<file path="src/rtl/fetch_stage.sv">
// brisc instruction fetch: PC register, single-outstanding imem handshake,
// direct-mapped BTB with 2-bit counters, NOP bubble when nothing is deliverable.

module fetch_btb_entry #(
  parameter int XLEN  = 32,
  parameter int TAG_W = 26
) (
  input  logic             clk,
  input  logic             reset,
  input  logic             sel,
  input  logic             taken,
  input  logic [TAG_W-1:0] upd_tag,
  input  logic [XLEN-1:0]  upd_target,
  output logic             valid,
  output logic [TAG_W-1:0] tag,
  output logic [XLEN-1:0]  target,
  output logic             pred_bit
);
  logic [1:0] ctr;
  logic       hit;

  assign hit      = valid && (tag == upd_tag);
  assign pred_bit = ctr[1];

  always_ff @(posedge clk or negedge reset) begin
    if (!reset) begin
      valid  <= 1'b0;
      tag    <= '0;
      target <= '0;
      ctr    <= 2'b01;
    end else if (sel) begin
      if (taken) begin
        target <= upd_target;
        if (hit) begin
          if (ctr != 2'b11) ctr <= ctr + 2'd1;
        end else begin
          valid <= 1'b1;
          tag   <= upd_tag;
          ctr   <= 2'b10;
        end
      end else if (hit && ctr != 2'b00) begin
        ctr <= ctr - 2'd1;
      end
    end
  end
endmodule

module fetch_stage #(
  parameter int              XLEN        = 32,
  parameter int              ILEN        = 32,
  parameter logic [XLEN-1:0] RESET_PC    = '0,
  parameter int              BTB_ENTRIES = 16,
  parameter logic [ILEN-1:0] NOP_INSTR   = 32'h0000_0013
) (
  input  logic            clk,
  input  logic            reset,
  input  logic            stall_in,
  input  logic            redirect_in,
  input  logic [XLEN-1:0] redirect_pc_in,
  input  logic            btb_update_in,
  input  logic [XLEN-1:0] btb_update_pc_in,
  input  logic [XLEN-1:0] btb_update_target_in,
  input  logic            btb_update_taken_in,
  output logic            imem_req_out,
  output logic [XLEN-1:0] imem_addr_out,
  input  logic            imem_ready_in,
  input  logic            imem_valid_in,
  input  logic [ILEN-1:0] imem_data_in,
  output logic [ILEN-1:0] instr_out,
  output logic [XLEN-1:0] pc_out,
  output logic [XLEN-1:0] pc_plus4_out,
  output logic            pred_taken_out
);
  localparam int IDX   = $clog2(BTB_ENTRIES);
  localparam int TAG_W = XLEN - IDX - 2;

  typedef enum logic [1:0] {REQ, WAIT, HOLD, DISCARD} state_t;

  typedef struct packed {
    logic [ILEN-1:0] instr;
    logic [XLEN-1:0] pc;
    logic            pred;
  } fd_t;

  state_t          state, state_nxt;
  logic [XLEN-1:0] pc_q, infl_pc_q, hold_pc_q;
  logic            infl_pred_q, hold_pred_q;
  logic [ILEN-1:0] hold_instr_q;

  logic resp, req, accept, capture, pred;
  fd_t  dlv;
  logic dlv_valid;

  // ---------------- BTB ----------------
  logic [BTB_ENTRIES-1:0]            e_valid, e_pred;
  logic [BTB_ENTRIES-1:0][TAG_W-1:0] e_tag;
  logic [BTB_ENTRIES-1:0][XLEN-1:0]  e_target;
  logic [IDX-1:0]                    lk_idx, up_idx;
  logic [TAG_W-1:0]                  lk_tag, up_tag;
  logic [XLEN-1:0]                   btb_target;
  logic                              unused_bits;

  assign lk_idx      = pc_q[IDX+1:2];
  assign lk_tag      = pc_q[XLEN-1:IDX+2];
  assign up_idx      = btb_update_pc_in[IDX+1:2];
  assign up_tag      = btb_update_pc_in[XLEN-1:IDX+2];
  assign unused_bits = ^btb_update_pc_in[1:0];

  for (genvar g = 0; g < BTB_ENTRIES; g++) begin : g_btb
    fetch_btb_entry #(.XLEN(XLEN), .TAG_W(TAG_W)) u_entry (
      .clk        (clk),
      .reset      (reset),
      .sel        (btb_update_in && (up_idx == IDX'(g))),
      .taken      (btb_update_taken_in),
      .upd_tag    (up_tag),
      .upd_target (btb_update_target_in),
      .valid      (e_valid[g]),
      .tag        (e_tag[g]),
      .target     (e_target[g]),
      .pred_bit   (e_pred[g])
    );
  end

  // Lookup reads registered entries, so a same-cycle update is seen one cycle later.
  assign pred       = e_valid[lk_idx] && (e_tag[lk_idx] == lk_tag) && e_pred[lk_idx];
  assign btb_target = e_target[lk_idx];

  // ---------------- handshake ----------------
  assign resp    = (state == WAIT) && imem_valid_in;
  assign req     = !redirect_in && ((state == REQ) || (resp && !stall_in) ||
                                    ((state == HOLD) && !stall_in));
  assign accept  = req && imem_ready_in;
  assign capture = resp && stall_in && !redirect_in;

  assign imem_req_out  = req;
  assign imem_addr_out = pc_q;

  always_ff @(posedge clk or negedge reset) begin
    if (!reset) state <= REQ;
    else        state <= state_nxt;
  end

  always_comb begin
    state_nxt = state;
    if (redirect_in) begin
      case (state)
        WAIT, DISCARD: state_nxt = imem_valid_in ? REQ : DISCARD;
        default:       state_nxt = REQ;
      endcase
    end else begin
      case (state)
        REQ:     state_nxt = accept ? WAIT : REQ;
        WAIT:    if (imem_valid_in) state_nxt = stall_in ? HOLD : (accept ? WAIT : REQ);
        HOLD:    if (!stall_in) state_nxt = accept ? WAIT : REQ;
        DISCARD: if (imem_valid_in) state_nxt = REQ;
        default: state_nxt = REQ;
      endcase
    end
  end

  always_comb begin
    dlv       = '{instr: NOP_INSTR, pc: '0, pred: 1'b0};
    dlv_valid = 1'b0;
    if (!redirect_in) begin
      if (resp) begin
        dlv       = '{instr: imem_data_in, pc: infl_pc_q, pred: infl_pred_q};
        dlv_valid = 1'b1;
      end else if (state == HOLD) begin
        dlv       = '{instr: hold_instr_q, pc: hold_pc_q, pred: hold_pred_q};
        dlv_valid = 1'b1;
      end
    end
  end

  assign instr_out      = dlv.instr;
  assign pc_out         = dlv.pc;
  assign pred_taken_out = dlv.pred;
  assign pc_plus4_out   = dlv_valid ? dlv.pc + XLEN'(4) : '0;

  always_ff @(posedge clk or negedge reset) begin
    if (!reset) begin
      pc_q         <= RESET_PC;
      infl_pc_q    <= '0;
      infl_pred_q  <= 1'b0;
      hold_instr_q <= '0;
      hold_pc_q    <= '0;
      hold_pred_q  <= 1'b0;
    end else begin
      if (redirect_in)  pc_q <= redirect_pc_in;
      else if (accept)  pc_q <= pred ? btb_target : pc_q + XLEN'(4);
      if (accept) begin
        infl_pc_q   <= pc_q;
        infl_pred_q <= pred;
      end
      if (capture) begin
        hold_instr_q <= imem_data_in;
        hold_pc_q    <= infl_pc_q;
        hold_pred_q  <= infl_pred_q;
      end
    end
  end
endmodule

</file>
<file path="config.mk">
export PLATFORM = asap7
export DESIGN_NAME = fetch_stage
export DESIGN_NICKNAME = d
export VERILOG_FILES = /design/src/rtl/fetch_stage.sv
export SDC_FILE = /design/constraint.sdc
export NUM_CORES = 2
export LEC_CHECK = 0
export ABC_CLOCK_PERIOD_IN_PS = 350
export BUFFER_PORTS_ARGS = -buffer_cell BUFx2_ASAP7_75t_R
export CAP_MARGIN = 20
export CORE_MARGIN = 1.2
export CORE_UTILIZATION = 50
export CORNER = BC
export DETAILED_ROUTE_END_ITERATION = 8
export PLACE_DENSITY = 0.7
export SLEW_MARGIN = 5
export SYNTH_ARGS = -nofsm -noshare
export SYNTH_HDL_FRONTEND = slang
export SYNTH_SLANG_ARGS = --single-unit
</file>
<file path="constraint.sdc">
# times in ps, capacitances in fF
create_clock -name clk -period 350 [get_ports clk]
set_clock_uncertainty 5 [all_clocks]
set_input_delay 52.5 -clock clk [delete_from_list [all_inputs] [get_ports clk]]
set_output_delay 52.5 -clock clk [all_outputs]
set_load 2 [all_outputs]
</file>
==> results.ini <==
[outcome]
outcome=finished, violations left
failed_checks=setup timing

[placed_design]
dpl-instance-area_sq_mm=0.001068
place_congestion=0.6399
io_buffers=263
post-place-cells=8756
hpwl_mm=19.98

[logic_synthesis]
synth.avg_cell_area_sq_um=0.1384
synth.area.top_cells=DFFASRHQNx1_ASAP7_75t_R 43%, AO21x1_ASAP7_75t_R 10%, NOR2x1_ASAP7_75t_R 7.8%
asyncSetResetFlopFracSynth_pct=100.0
postSynthRegisterBits=1108
synth_top_cell_area_share_pct=42.88
syn_area_sq_um=979.5
synth_top_flop_cell=DFFASRHQNx1_ASAP7_75t_R
netlist.top_cell.by_area=DFFASRHQNx1_ASAP7_75t_R
yosys_warnings=1
synthCells=7079
seq_area_frac_synth_pct=42.88
synth.lib_cells_used.distinct=47

[timing]
relative_max_transition_margin_pct=23.61
finalSetupViolations=61
finalWorstSetupSlack_ps=-108.0
timing_hold_violations_final=0
timing_max_transition_violations_final=0
worst_hold_margin_ps=12.16
finalCritPeriodShare_pct=130.9
grt_setup_unrepaired=true
fin_tns_setup_ps=-3117
layout_min_cycle_time_ps=458.0
timing.fmax_mhz=2183
worst_pin_slew_ps=244.5

[cts]
clock_tree.buffer_depth=3
cts-root-buf=BUFx16f_ASAP7_75t_R
h-tree-depth=2
cts.sink_count=1108
tritoncts=done
clkLatencyLatePin_ps=86
clk_pin_slew_ps=15
num_cts_buffers=58

[global_routing]
grt_start_max_net_pins=122
via_count_of_the_first_global_routing_pass=65160
grtUsageTotal_pct=15.62
first_pass_grt_wire_length_mm=41.68
grt.overflow.total=0

[detailed_routing]
drt-total-wl_mm=29.51
post_drt_via_cell_ratio=8.367
post-route-drc-count=0
routedWlPerCell_um=3.195
detailroute.via_count=77290
wl_m4_mm=5.072
drtIter0Drc=1995
m3WireLength_mm=14.02
detail-route-antenna-nets=0
dr.pass1.iters=5
route.layer.m2.wl_mm=9.470

[finish]
num_antenna_cells=0
layoutNonFillerInstCount=9238
flow.area_growth_from_synthesis_pct=16.34
drive_above_1_share_pct=30.06
finalNetCount=8920
finish.instance_area_sq_mm=0.001140

[worst_setup_path]
worst_setup_path_start_kind=register
worst-endpoint-arrival_ps=401
worst-r2r-cell-count=15
startpoint=state[1]
end_kind=output pin
critPathRequiredTime_ps=293
crit-reg2reg-launch=imem_addr_out[2]
critPathMaxFanout=4
path_class=reg2out

[floorplanning]
floorplan.initialDensity_pct=50.39
top_level_ports=266
die_height_um=46.66
core.rowCount=163
floorplan.core_area_sq_mm=0.001944
fp.dieArea_sq_mm=0.002177
chip_width_um=46.66

[power_and_ir_drop]
powerDensity_mw_per_mm2=15540
irDropWorstVdd_mv=8.416
cellLeakagePower_nw=628.7

[worst_hold_path]
classification_of_the_worst_slack_hold_path=in2reg
worstHoldStart=imem_data_in[15]
worst_hold_path.num_cells=5

[flow_run]
maxCapViolations=0

-- worst max-delay path, cell delays in order, from the launching register on --
cell and delay (ps):
DFFASRHQNx1_ASAP7_75t_R 57, NAND2x2_ASAP7_75t_R 15, BUFx6f_ASAP7_75t_R 17, OR3x1_ASAP7_75t_R 21, AO21x1_ASAP7_75t_R 18, OR4x1_ASAP7_75t_R 31, OR4x1_ASAP7_75t_R 30, OR4x1_ASAP7_75t_R 31
OR5x1_ASAP7_75t_R 31, OR5x1_ASAP7_75t_R 34, XNOR2x1_ASAP7_75t_R 17, BUFx3_ASAP7_75t_R 15
-- worst paths after layout --
check                                          endpoint  slack, ps
setup / recovery                       pc_plus4_out[29]       -108
hold / removal                         hold_instr_q[15]         12
setup reg to reg                      imem_addr_out[31]        -46
hold reg to reg                           hold_pc_q[13]         35
max in group asynchronous  g_btb[12].u_entry.target[29]        151
min in group asynchronous   g_btb[6].u_entry.target[11]         17
-- what timing repair did --
action	CTS	global route
gates resized for setup	152	95
hold buffers	281	0
endpoints found under the hold margin	719	0
setup endpoints to repair	104	97
gates cloned	25	8
setup buffers	36	34
pin swaps	61	61
-- per-stage QoR --
| stage | power, W | setup WS [ps] | util (%) |
|---|---|---|---|
| 2_1_floorplan | 0.01182 | -34.18 | - |
| 3_3_place_gp | 0.01294 | -42.00 | 54.93 |
| 3_5_place_dp | 0.01301 | -42.52 | 54.93 |
| 4_1_cts | 0.01752 | -116.8 | 58.29 |
| 5_1_grt | 0.01808 | -118.6 | 58.62 |
| 6_report | 0.01771 | -108.0 | 58.62 |
-- synthesized netlist by cell type, types with 14 or more instances --
cell                        n
AND3x1_ASAP7_75t_R        202
AO221x1_ASAP7_75t_R        20
BUFx2_ASAP7_75t_R         605
NAND2x1_ASAP7_75t_R       524
OAI22x1_ASAP7_75t_R        46
NOR2x1_ASAP7_75t_R        872
AO31x2_ASAP7_75t_R         19
AND2x2_ASAP7_75t_R        325
OR5x1_ASAP7_75t_R          45
OR2x2_ASAP7_75t_R          60
OA22x2_ASAP7_75t_R         25
XNOR2x2_ASAP7_75t_R       215
AO211x2_ASAP7_75t_R        21
DFFASRHQNx1_ASAP7_75t_R  1108
AOI22x1_ASAP7_75t_R        17
OR4x1_ASAP7_75t_R          92
INVx1_ASAP7_75t_R         496
BUFx3_ASAP7_75t_R          21
AND5x1_ASAP7_75t_R         28
OA211x2_ASAP7_75t_R       370
XOR2x2_ASAP7_75t_R        136
AO22x1_ASAP7_75t_R         79
AO32x1_ASAP7_75t_R         46
AND4x1_ASAP7_75t_R         58
OAI21x1_ASAP7_75t_R        31
OA21x2_ASAP7_75t_R        113
NOR3x1_ASAP7_75t_R         14
OR3x1_ASAP7_75t_R         193
AO21x1_ASAP7_75t_R       1169
AOI21x1_ASAP7_75t_R        58
-- power by group --
part           leakage [nW]  internal, W  switching (W)
clock network          31.9      0.00257        0.00183
logic                   465      0.00352        0.00285
registers               132      0.00578        0.00117
total                   629       0.0119        0.00584
-- metal layers --
| layer | part of all wire [%] | track usage (%) | up-vias |
|---|---|---|---|
| M6 | 0.020 | 0.002828 | 4 |
| M5 | 3.2 | 3.088 | 8 |
| M2 | 32 | 37.45 | 43310 |
| M3 | 47 | 30.99 | 7229 |
| M1 | - | - | 26190 |
| M4 | 17 | 5.307 | 557 |
| M7 | 0.051 | 0.07114 | - |
-- area by class of cell --
class	count	area, sq um
inverter	499	22.15
timing repair inverter	1	0.08748
sequential	1108	420.0
fill	9861	804.4
tap	408	11.90
clock inverter	20	3.441
multi-input combinational	4825	490.4
tie	1108	48.46
timing repair buffer	1183	113.7
clock buffer	86	29.38
-- cells in the final DEF, fill, tap and decap left out, drive strengths merged, types with 14 or more instances in the layout --
cell,instances
AND4,58
AO32,46
AO22,79
OA211,370
INV,515
AOI22,17
OR5,45
AO21,1169
AOI21,58
NAND2,525
TIEHI,1108
DFFASRHQN,1108
OA21,113
OA22,25
BUF,1269
OAI21,31
OR2,61
OR3,193
AND3,203
AO211,21
NOR3,14
OR4,93
NOR2,873
XNOR2,217
XOR2,136
OAI22,46
AND5,28
AO31,19
AND2,325
AO221,20
-- sequential cells by signal, indices dropped and copies added (netlist names) --
signal                cells
g_btb.u_entry.target    512
g_btb.u_entry.tag       416
g_btb.u_entry.ctr        32
hold_instr_q             32
hold_pc_q                32
imem_addr_out            32
infl_pc_q                32
g_btb.u_entry.valid      16
state                     2
hold_pred_q               1
infl_pred_q               1
-- cell families after synthesis --
| kind of cell | Yosys count | share of synthesized area, % |
|---|---|---|
| and+or+nand+nor | 2429 | 22.36 |
| AOI/OAI and AO/OA | 2041 | 21.71 |
| buffers and inverters | 1147 | 7.270 |
| DFF | 1108 | 42.88 |
| xor gates and xnor gates | 353 | 5.783 |
| other | 1 | 0.004465 |
Power figures use the tool's default switching activity.
